[src/rtl/csr_pkg.sv]
// Shared encodings for the CSR access path: Zicsr func3 values, common CSR
// addresses and the access controller state type.
package csr_pkg;

    localparam int DATA_W = 32;

    localparam logic [2:0] F3_CSRRW  = 3'b001;
    localparam logic [2:0] F3_CSRRS  = 3'b010;
    localparam logic [2:0] F3_CSRRC  = 3'b011;
    localparam logic [2:0] F3_CSRRWI = 3'b101;
    localparam logic [2:0] F3_CSRRSI = 3'b110;
    localparam logic [2:0] F3_CSRRCI = 3'b111;

    localparam logic [11:0] CSR_MSTATUS   = 12'h300;
    localparam logic [11:0] CSR_MIE       = 12'h304;
    localparam logic [11:0] CSR_MTVEC     = 12'h305;
    localparam logic [11:0] CSR_MSCRATCH  = 12'h340;
    localparam logic [11:0] CSR_MEPC      = 12'h341;
    localparam logic [11:0] CSR_MCAUSE    = 12'h342;
    localparam logic [11:0] CSR_CYCLE     = 12'hC00;
    localparam logic [11:0] CSR_MVENDORID = 12'hF11;

    typedef enum logic [2:0] {
        IDLE      = 3'd0,
        READ      = 3'd1,
        WRITE     = 3'd2,
        WAIT_DONE = 3'd3,
        RESP      = 3'd4
    } state_t;

endpackage

[src/rtl/csr_rmw_alu.sv]
// Read-modify-write value for a Zicsr instruction, plus whether the
// instruction architecturally writes the CSR and whether func3 is valid.
module csr_rmw_alu
    import csr_pkg::*;
(
    input  logic [2:0]        func3,
    input  logic [DATA_W-1:0] old_value,
    input  logic [DATA_W-1:0] rs1_data,
    input  logic [4:0]        uimm,
    input  logic [4:0]        rs1_idx,
    output logic [DATA_W-1:0] new_value,
    output logic              write_needed,
    output logic              func3_illegal
);

    logic [DATA_W-1:0] operand;

    // func3[2] selects the zero-extended immediate forms
    assign operand = func3[2] ? {{(DATA_W-5){1'b0}}, uimm} : rs1_data;

    always_comb begin
        new_value     = old_value;
        write_needed  = 1'b0;
        func3_illegal = 1'b0;
        case (func3)
            F3_CSRRW, F3_CSRRWI: begin
                new_value    = operand;
                write_needed = 1'b1;
            end
            F3_CSRRS, F3_CSRRSI: begin
                new_value    = old_value | operand;
                write_needed = (rs1_idx != 5'd0);
            end
            F3_CSRRC, F3_CSRRCI: begin
                new_value    = old_value & ~operand;
                write_needed = (rs1_idx != 5'd0);
            end
            default: func3_illegal = 1'b1;
        endcase
    end

endmodule

[src/rtl/csr_access_ctrl.sv]
// Pipeline-side CSR access sequencer: read, optional single-cycle write with
// done handshake and timeout, then a one-cycle response carrying the old value.
module csr_access_ctrl
    import csr_pkg::*;
#(
    parameter int WRITE_TIMEOUT = 16
) (
    input  logic        clk,
    input  logic        rst,
    input  logic        req_valid,
    output logic        req_ready,
    input  logic [2:0]  req_func3,
    input  logic [11:0] req_csr_addr,
    input  logic [4:0]  req_rs1_idx,
    input  logic [31:0] req_rs1_data,
    input  logic [4:0]  req_rd_idx,
    output logic [11:0] csr_addr,
    output logic [2:0]  csr_func3,
    output logic [4:0]  csr_imm,
    output logic [31:0] csr_wdata,
    input  logic [31:0] csr_rdata,
    output logic        csr_write_enable,
    input  logic        csr_write_done,
    output logic        rsp_valid,
    output logic [4:0]  rsp_rd_idx,
    output logic [31:0] rsp_rd_data,
    output logic        rsp_illegal,
    output logic        stall
);

    localparam logic [7:0] TMO_LAST = 8'(WRITE_TIMEOUT - 1);

    state_t            state_q, state_d;
    logic [2:0]        func3_q;
    logic [11:0]       addr_q;
    logic [4:0]        rs1_idx_q;
    logic [DATA_W-1:0] rs1_data_q;
    logic [4:0]        rd_idx_q;
    logic [DATA_W-1:0] old_q;
    logic [DATA_W-1:0] wdata_q;
    logic              illegal_q;
    logic [7:0]        cnt_q;

    logic [DATA_W-1:0] alu_new;
    logic              alu_wn;
    logic              alu_f3_ill;
    logic              read_illegal;

    csr_rmw_alu u_alu (
        .func3         (func3_q),
        .old_value     (csr_rdata),
        .rs1_data      (rs1_data_q),
        .uimm          (rs1_idx_q),
        .rs1_idx       (rs1_idx_q),
        .new_value     (alu_new),
        .write_needed  (alu_wn),
        .func3_illegal (alu_f3_ill)
    );

    // addr[11:10]==11 marks the read-only CSR space
    assign read_illegal = alu_f3_ill || ((addr_q[11:10] == 2'b11) && alu_wn);

    always_comb begin
        state_d = state_q;
        case (state_q)
            IDLE:      if (req_valid) state_d = READ;
            READ:      state_d = (read_illegal || !alu_wn) ? RESP : WRITE;
            WRITE:     state_d = WAIT_DONE;
            WAIT_DONE: if (csr_write_done || (cnt_q == TMO_LAST)) state_d = RESP;
            RESP:      state_d = IDLE;
            default:   state_d = IDLE;
        endcase
    end

    always_ff @(posedge clk) begin
        if (rst) begin
            state_q    <= IDLE;
            func3_q    <= '0;
            addr_q     <= '0;
            rs1_idx_q  <= '0;
            rs1_data_q <= '0;
            rd_idx_q   <= '0;
            old_q      <= '0;
            wdata_q    <= '0;
            illegal_q  <= 1'b0;
            cnt_q      <= '0;
        end else begin
            state_q <= state_d;
            case (state_q)
                IDLE: if (req_valid) begin
                    func3_q    <= req_func3;
                    addr_q     <= req_csr_addr;
                    rs1_idx_q  <= req_rs1_idx;
                    rs1_data_q <= req_rs1_data;
                    rd_idx_q   <= req_rd_idx;
                    illegal_q  <= 1'b0;
                end
                READ: begin
                    old_q     <= csr_rdata;
                    illegal_q <= read_illegal;
                    if (state_d == WRITE) wdata_q <= alu_new;
                end
                WRITE: cnt_q <= '0;
                WAIT_DONE: if (!csr_write_done) begin
                    if (cnt_q == TMO_LAST) illegal_q <= 1'b1;
                    else                   cnt_q     <= cnt_q + 8'd1;
                end
                default: ;
            endcase
        end
    end

    // Outputs are forced low while reset is held, whatever the state register holds
    assign req_ready        = !rst && (state_q == IDLE);
    assign stall            = !rst && (state_q != IDLE);
    assign csr_write_enable = !rst && (state_q == WRITE);
    assign rsp_valid        = !rst && (state_q == RESP);
    assign rsp_illegal      = rsp_valid && illegal_q;
    assign rsp_rd_idx       = (rsp_valid && !illegal_q) ? rd_idx_q : 5'd0;
    assign rsp_rd_data      = (rsp_valid && !illegal_q) ? old_q : '0;
    assign csr_addr         = rst ? 12'd0 : addr_q;
    assign csr_func3        = rst ? 3'd0 : func3_q;
    assign csr_imm          = rst ? 5'd0 : rs1_idx_q;
    assign csr_wdata        = rst ? '0 : wdata_q;

endmodule

[config.mk]
export PLATFORM = ihp-sg13g2
export DESIGN_NAME = csr_access_ctrl
export DESIGN_NICKNAME = d
export VERILOG_FILES = /design/src/rtl/csr_pkg.sv /design/src/rtl/csr_rmw_alu.sv /design/src/rtl/csr_access_ctrl.sv
export SDC_FILE = /design/constraint.sdc
export NUM_CORES = 1
export LEC_CHECK = 0
export CAP_MARGIN = 20
export CORE_MARGIN = 25
export CORE_UTILIZATION = 45
export DETAILED_ROUTE_END_ITERATION = 16
export DONT_BUFFER_PORTS = 1
export PLACE_DENSITY = 0.65
export SLEW_MARGIN = 10
export SYNTH_ARGS = -nofsm -noshare
export SYNTH_HDL_FRONTEND = slang
export SYNTH_SLANG_ARGS = --single-unit
[constraint.sdc]
create_clock -name clk -period 1.3 [get_ports clk]
set_input_delay 0.195 -clock clk [delete_from_list [all_inputs] [get_ports clk]]
set_output_delay 0.195 -clock clk [all_outputs]
set_load 0.02 [all_outputs]
==> flow_metrics.tcl, run 1 <==
set metrics [dict create \
    status "finished with violations" \
    violations "negative hold slack, max-fanout violations, negative setup slack" \
    avgRoutedWirePerCell_um 28.8 \
    final_nets 1225 \
    slew_violations 0 \
    synth-seq-cells 133 \
    synthTopCellsByArea "dfrbpq_1, nand2_1, a21oi_1, nor2b_1, o21ai_1" \
    overflow 0 \
    crit_buf_inv 3 \
    crit_type "register to primary output" \
    syn2layout_area_growth_pct 35.9 \
    mappedNetlistArea_um2 12800 \
    num_rows 44 \
    cts_buffers 49 \
    tapCellCount 0 \
    slew_headroom_pct 79.2 \
    root_buffer "buf_8" \
    hold_path.class "primary input to register" \
    vias 6378 \
    p_clk_share_pct 42.6 \
    die_h_um 219 \
    worstPathCellList "inv_4 > and4_1 > nor2b_2 > buf_8 > buf_16 > and2_2" \
    grt_pass1_wl_um 48200 \
    drv_fanout 2 \
    place.port_buffers 0 \
    synth_top_area_cell "dfrbpq_1" \
    cp_max_fo 7 \
    drt_iter0_drc 334 \
    critPathArrivalTime_ns 1.24 \
    grt_pass1_vias 6614 \
    synth_warnings 1 \
    core_um2 27900 \
    ys_types 34 \
    p_int_mw 9.97 \
    clock_path_buffers 3 \
    cts.sinks 133 \
    clock_latency_ns 0.37 \
    irDropWorstVdd_mv 10.6 \
    grt_use_total_pct 8.92 \
    htreeDepth 5 \
    switching_share_pct 17.8 \
    power_switching_mw 2.16 \
    drt_wl_total_um 32700 \
    yosysSeqAreaShare_pct 50.8 \
    rsz0062_at_grt "yes" \
    final_core_util_pct 62.3 \
    fmax_ghz 0.697 \
    num_antenna_cells 0 \
    finalHoldViolCount 75 \
    power.density_nw_per_um2 697 \
    setup.worst_path.start_class "register" \
    fin_hold_ws_ns -0.0798 \
    setup_viol 37 \
    drive_gt1_share_pct 14.4 \
    dieArea_um2 47900 \
    p_seq_share_pct 48.8 \
    period_share_pct 110 \
    critPathCaptureType "primary output" \
    hpwl_um 23700 \
    gp_congestion 0.564 \
    cpLargestDelayFamily "simple AND/OR/NAND/NOR gates" \
    via_per_inst 5.62 \
    io_pins 187 \
    syn_area_per_cell_um2 15.6 \
    synth_cells 820 \
    grt_max_degree 158 \
    grt_antenna_before_repair 0 \
    worstMarginPinSlew_ns 0.522 \
    synthFlopType "dfrbpq_1" \
    p_leak_nw 793 \
    clkTransAtPathRegs_ns 0.03 \
    start_util_pct 45.9 \
    slowest_stage "dfrbpq_2" \
    drv_cap 0 \
    max_stage_delay_ns 0.20 \
    setup_slack_ns -0.135 \
    synth_common_cells "nand2_1, dfrbpq_1, a21oi_1" \
    drc 0 \
    required_ns 1.11 \
    drt_pass1_iterations 4 \
    cts_tree "done" \
    detail-route-antenna-nets 0 \
    die_w_um 219 \
    dp_slack_ns 0.00565 \
    skew_ns 0.00672 \
    finalWorstPathRequiredPeriod_ns 1.44 \
    synth_top_area_share_pct 50.8 \
    pwr-share-comb_pct 8.6 \
    synth.most_common_cell "nand2_1" \
]
sequential cells by signal, summed over array words and instances (netlist names):
register,cells
addr_q,12
cnt_q,8
func3_q,3
illegal_q,1
old_q,32
rd_idx_q,5
rs1_data_q,32
rs1_idx_q,5
state_q,3
wdata_q,32
stage by stage:
step | instances | area (um2) | hold slack [ns] | TNS, ns | power, mW
detailed placement | 978 | 13900 | 0.289 | 0 | 6.74
CTS | 1130 | 17200 | -0.0805 | -4.99 | 12.1
floorplan | 952 | 13800 | 0.276 | 0 | 6.54
finish | 1135 | 17400 | -0.0798 | -4.43 | 12.1
global route | 1135 | 17400 | 0.00943 | -6.87 | 12.5
global placement | 978 | 13900 | 0.285 | 0 | 6.73
cells in the final DEF (no fill, tap or decap), types with 38 or more instances in the layout:
master	netlist	layout
nor2b_1	81	78
dfrbpq_1	133	129
dlygate4sd3_1	0	93
buf_1	33	60
buf_8	11	44
nor2_1	41	39
a21oi_1	104	104
tiehi	1	133
and2_2	0	38
o21ai_1	66	66
nand2_1	184	184
layer usage:
metal / routed length [um] / part of all wire [%] / track usage (%)
Metal5: 0 / 0 / 0
Metal2: 17200 / 53 / 22.0
Metal3: 14700 / 45 / 14.4
Metal4: 770 / 2.4 / 0.0184
logic make-up (layout without fill, tap and decap cells):
logic type / Yosys count / after routing / share of synthesized area, %
compound gates: 205 / 205 / 15.9
xor+xnor: 1 / 1 / 0.113
buf+inv: 82 / 265 / 6.77
flops: 133 / 133 / 50.8
mux: 10 / 10 / 1.42
other cells: 1 / 133 / 0.0566
simple gates: 388 / 388 / 24.9
power groups by stage:
stage	sequential (mW)	combinational, mW	clock, mW
after floorplan	5.92	0.617	0
after global placement	5.96	0.768	0
after detailed placement	5.96	0.780	0
after CTS	5.92	0.999	5.23
after global routing	5.93	1.15	5.44
final	5.92	1.04	5.18
final cells by class:
class                           instances  area (um2)
Timing Repair Buffer                  203        2800
Clock buffer                           49        1500
Inverter                                8        56.2
Fill cell                            1411       10500
Multi-Input combinational cell        604        5540
Sequential cell                       133        6520
Tie cell                              133         965
Clock inverter                          5        27.2
final timing paths:
kind                               start  cells after the start  slack [ns]                      to
setup reg to reg   state_q[1]$_SDFF_PP0_                      8        0.07  addr_q[5]$_SDFFE_PP0P_
hold / removal                       rst                      1       -0.08   cnt_q[1]$_SDFFE_PP0P_
hold reg to reg   old_q[27]$_SDFFE_PP0P_                      2        0.29  old_q[27]$_SDFFE_PP0P_
setup / recovery   state_q[1]$_SDFF_PP0_                      6       -0.14          rsp_rd_data[3]
timing repair:
item | CTS | global route
setup buffers | 8 | 4
resized for setup | 65 | 22
endpoints found under the hold margin | 127 | 26
pin swaps | 13 | 6
hold buffers | 90 | 3
setup endpoints to repair | 43 | 101
Power figures use the tool's default switching activity.
==> inputs of run 2 (changes only) <==
- CELL_PAD_IN_SITES_DETAIL_PLACEMENT: unset -> 2
- CELL_PAD_IN_SITES_GLOBAL_PLACEMENT: unset -> 2
- CORE_UTILIZATION: 45 -> 40
- PLACE_DENSITY: 0.65 -> 0.85
==> flow_metrics.tcl, run 2 (synthesis results as in run 1) <==
set metrics [dict create \
    dieArea_um2 52400 \
    syn2layout_area_growth_pct 37.5 \
    drive_gt1_share_pct 15.6 \
    max_stage_delay_ns 0.20 \
    htreeDepth 5 \
    slew_violations 0 \
    num_rows 46 \
    irDropWorstVdd_mv 16.9 \
    drv_cap 0 \
    finalHoldViolCount 0 \
    setup.worst_path.start_class "register" \
    hold_path.class "primary input to register" \
    drc 0 \
    cpLargestDelayFamily "simple AND/OR/NAND/NOR gates" \
    critPathArrivalTime_ns 1.36 \
    drv_fanout 4 \
    grt_antenna_before_repair 0 \
    setup_viol 45 \
    violations "max-fanout violations, negative setup slack" \
    p_clk_share_pct 42.6 \
    overflow 0 \
    start_util_pct 41.4 \
    slowest_stage "dfrbpq_2" \
    vias 6987 \
    clock_latency_ns 0.38 \
    crit_type "register to primary output" \
    grt_max_degree 158 \
    required_ns 1.11 \
    via_per_inst 6.11 \
    cts_buffers 49 \
    cp_max_fo 8 \
    layout_common_cells "nand2_1, tiehi, dfrbpq_1" \
    die_w_um 229 \
    gp_congestion 0.544 \
    pwr-share-comb_pct 9.5 \
    drt_iter0_drc 436 \
    status "finished with violations" \
    final_common_cell "nand2_1" \
    fmax_ghz 0.643 \
    power.density_nw_per_um2 704 \
    instances_no_fill 1144 \
    p_seq_share_pct 47.9 \
    final_core_util_pct 56.9 \
    power_switching_mw 2.40 \
    root_buffer "buf_8" \
    holdPathStages 2 \
    core_um2 31000 \
    grt_pass1_vias 7300 \
    period_share_pct 120 \
    grt_pass1_wl_um 61000 \
    total_power_mw 12.4 \
    hpwl_um 26900 \
    p_leak_nw 950 \
    worstPathCellList "inv_4 > and4_1 > nor2b_2 > buf_4 > buf_8 > and2_1" \
    crit_buf_inv 3 \
    critPathCaptureType "primary output" \
    slew_headroom_pct 77.8 \
    tapCellCount 0 \
    post_dp_cell_area_um2 13900 \
    die_h_um 229 \
    finalWorstPathRequiredPeriod_ns 1.56 \
    cts_tree "done" \
    cp_num_cells 6 \
    switching_share_pct 19.3 \
    skew_ns 0.0162 \
    place.port_buffers 0 \
    fin_hold_ws_ns 0.00785 \
    design_area_um2 17600 \
    detail-route-antenna-nets 0 \
    final_nets 1234 \
    avgRoutedWirePerCell_um 38.4 \
    cts.sinks 133 \
    rsz0062_at_grt "yes" \
    clkTransAtPathRegs_ns 0.03 \
    clock_path_buffers 3 \
    drt_wl_total_um 44000 \
    num_antenna_cells 0 \
    worstMarginPinSlew_ns 0.556 \
    drt_pass1_iterations 4 \
    top_regs "old_q (32), rs1_data_q (32), wdata_q (32)" \
    placedCellCount 976 \
    io_pins 187 \
    grt_use_total_pct 10.6 \
    setup_slack_ns -0.256 \
    worstRegToRegCells 7 \
    p_int_mw 10.0 \
]
## run 2: cell types whose count changed in the layout (fill, tap and decap cells not counted), sizes merged
| cell | previous run | this run |
|---|---|---|
| dlygate4sd3 | 93 | 98 |
| buf | 159 | 163 |
## run 2: area by class of cell
| class | instances | area, um2 |
|---|---|---|
| fill | 1843 | 13300 |
| tie | 133 | 965 |
| timing repair buffer | 212 | 2970 |
| sequential | 133 | 6530 |
| clock inverter | 5 | 27.2 |
| clock buffer | 49 | 1500 |
| inverter | 8 | 59.9 |
| multi-input combinational | 604 | 5560 |
## run 2: power groups by stage
stage | clock network (mW) | logic (mW) | registers, mW
2_1_floorplan | 0 | 0.617 | 5.92
3_3_place_gp | 0 | 0.771 | 5.96
3_5_place_dp | 0 | 0.797 | 5.97
4_1_cts | 5.25 | 1.02 | 5.93
5_1_grt | 5.53 | 1.28 | 5.95
6_report | 5.29 | 1.18 | 5.94
## run 2: worst paths after layout
| check | startpoint | to | slack, ns |
|---|---|---|---|
| worst max-delay path | state_q[0]$_SDFF_PP0_ | rsp_rd_data[30] | -0.26 |
| worst min-delay path | rst | state_q[2]$_SDFF_PP0_ | 0.008 |
| worst max register to register | rs1_idx_q[0]$_SDFFE_PP0P_ | wdata_q[4]$_SDFFE_PP0P_ | -0.03 |
| worst min register to register | addr_q[0]$_SDFFE_PP0P_ | addr_q[0]$_SDFFE_PP0P_ | 0.30 |
## run 2: layer usage
| metal | vias to the layer above | routed length, um | track usage, % |
|---|---|---|---|
| Metal1 | 3382 | - | - |
| Metal2 | 3437 | 24700 | 28.4 |
| Metal3 | 168 | 17900 | 15.3 |
| Metal4 | 0 | 1420 | 0.228 |
| Metal5 | - | 0 | 0 |
## run 2: timing repair
item	4_1_cts	5_1_grt
endpoints found under the setup margin	49	126
hold buffers	92	7
setup buffers	6	11
resized for setup	50	51
hold endpoints to repair	119	31
pin swaps	5	16
## run 2: stage by stage
stage,setup TNS (ns),worst slack (ns)
floorplan,0,0.0819
global route,-13.34,-0.358
CTS,-7.77,-0.249
finish,-8.09,-0.256
detailed placement,-0.219,-0.0215
global placement,-0.0662,-0.00955
==> inputs of run 3 (changes only) <==
- SYNTH_HIERARCHICAL: unset -> 1
==> flow_metrics.tcl, run 3 <==
set metrics [dict create \
    status "finished with violations" \
    violations "negative hold slack, max-fanout violations, negative setup slack" \
    synthFlopType "dfrbpq_1" \
    yosysSeqAreaShare_pct 48.0 \
    instances_no_fill 1200 \
    grt_use_total_pct 10.5 \
    crit_start "state_q[2]$_SDFF_PP0_" \
    avgRoutedWirePerCell_um 36.4 \
    drt_pass1_iterations 4 \
    core_um2 33300 \
    dieArea_um2 54800 \
    max_stage_delay_ns 0.21 \
    holdCritStartpoint "rst" \
    place.port_buffers 0 \
    power.density_nw_per_um2 686 \
    slew_violations 0 \
    worstPathCellList "inv_8 > nor4_2 > nor2b_2 > buf_8 > buf_2 > and2_2" \
    drv_fanout 1 \
    cts_buffers 49 \
    setup_slack_ns -0.231 \
    postCtsHoldBufs 89 \
    grt_antenna_before_repair 0 \
    vias 7184 \
    finalHoldViolCount 68 \
    start_util_pct 40.8 \
    reg2reg_from "func3_q[1]$_SDFFE_PP0P_" \
    synth_cells 884 \
    setup.worst_path.start_class "register" \
    synth_warnings 4 \
    fin_hold_ws_ns -0.0881 \
    grt_pass1_wl_um 64100 \
    required_ns 1.11 \
    synth_common_cells "nand2_1, a21oi_1, dfrbpq_1" \
    synth_top_area_cell "dfrbpq_1" \
    synthTopCellsByArea "dfrbpq_1, nand2_1, a21oi_1, nor2b_1, buf_8" \
    syn_area_per_cell_um2 15.4 \
    worstMarginPinSlew_ns 0.339 \
    io_pins 187 \
    drv_cap 0 \
    ys_types 35 \
    rsz0062_at_grt "yes" \
    total_power_mw 12.3 \
    drt_wl_total_um 43700 \
    skew_ns 0.00833 \
    clkTransAtPathRegs_ns 0.03 \
    critPathCaptureType "primary output" \
    tapCellCount 0 \
    p_leak_nw 1070 \
    via_per_inst 5.99 \
    clock_path_buffers 3 \
    hpwl_um 27500 \
    root_buffer "buf_8" \
    synth-seq-cells 133 \
    cts_tree "done" \
    post_dp_cell_area_um2 14400 \
    grt_pass1_vias 7716 \
    detail-route-antenna-nets 0 \
    irDropWorstVdd_mv 14.9 \
    slowest_stage "dfrbpq_2" \
    die_w_um 234 \
    synth_top_area_share_pct 48.0 \
    period_share_pct 118 \
    die_h_um 234 \
    overflow 0 \
    num_antenna_cells 0 \
    htreeDepth 5 \
    setup_viol 40 \
    synth.most_common_cell "nand2_1" \
    crit_type "register to primary output" \
    clock_latency_ns 0.37 \
    num_rows 48 \
    hold_path.class "primary input to register" \
    layout_common_cells "nand2_1, a21oi_1, tiehi" \
    slew_headroom_pct 86.5 \
    cp_max_fo 5 \
    final_common_cell "nand2_1" \
    fmax_ghz 0.653 \
    drive_gt1_share_pct 15.0 \
    top_regs "old_q (32), rs1_data_q (32), wdata_q (32)" \
    mappedNetlistArea_um2 13600 \
    cts.sinks 133 \
    design_area_um2 17900 \
    syn2layout_area_growth_pct 32.0 \
    gp_congestion 0.550 \
    final_core_util_pct 53.8 \
    grt_max_degree 193 \
    drt_iter0_drc 470 \
    drc 0 \
    critPathArrivalTime_ns 1.34 \
    finalWorstPathRequiredPeriod_ns 1.53 \
    fill_cells 2029 \
    placedCellCount 1040 \
    final_nets 1290 \
]
-- run 3: cell families after synthesis --
logic type | after synthesis | synth area share, %
AND/OR/NAND/NOR | 419 | 25.4
AO/OA/AOI/OAI | 211 | 15.6
flip-flops | 133 | 48.0
buffers and inverters | 114 | 10.2
multiplexers | 6 | 0.802
other | 1 | 0.0535
-- run 3: layout make-up --
class / count / area, um2 / share of cell area (%)
Inverter: 41 / 238 / 1.33
Sequential cell: 133 / 6520 / 36.4
Timing Repair Buffer: 203 / 2870 / 16.0
Multi-Input combinational cell: 636 / 5790 / 32.3
Clock buffer: 49 / 1500 / 8.40
Clock inverter: 5 / 27.2 / 0.152
Tie cell: 133 / 965 / 5.39
-- run 3: timing repair --
action                     CTS  global route
hold endpoints to repair   112            13
setup buffers               11             8
setup endpoints to repair  113           132
resized for setup           63            43
pin swaps                   23             3
-- run 3: routing by layer --
layer	part of all wire (%)	track usage [%]	routed length, um	up-vias
Metal1	-	-	-	3541
Metal2	57	28.4	25100	3501
Metal3	40	14.8	17300	142
Metal4	3.1	0.430	1350	0
Metal5	0	0	0	-
-- run 3: path summary, 6_finish.rpt --
| check | to | slack (ns) | cells past startpoint |
|---|---|---|---|
| worst max-delay path | rsp_rd_data[29] | -0.23 | 6 |
| worst min-delay path | cnt_q[5]$_SDFFE_PP0P_ | -0.09 | 1 |
| worst max register to register | wdata_q[20]$_SDFFE_PP0P_ | 0.01 | 8 |
| worst min register to register | rs1_data_q[7]$_SDFFE_PP0P_ | 0.30 | 2 |
-- run 3: critical path: cells and delay by family, from the launching register on --
family	cells	cell delay, ns
AND/OR/NAND/NOR	3	0.49
buffers and inverters	3	0.26
flip-flops	1	0.21
-- run 3: metrics by stage --
step	TNS (ns)	hold slack (ns)	worst slack [ns]
3_5_place_dp	-1.28	0.290	-0.0609
4_1_cts	-8.98	-0.0649	-0.259
2_1_floorplan	0	0.276	0.0418
3_3_place_gp	-0.756	0.283	-0.0483
5_1_grt	-13.50	-0.0225	-0.349
6_report	-7.48	-0.0881	-0.231
-- run 3: power by group --
part	internal, mW	total, mW	switching, mW
clock	3.66	5.30	1.64
sequential	5.80	5.88	0.0796
combinational	0.509	1.11	0.598
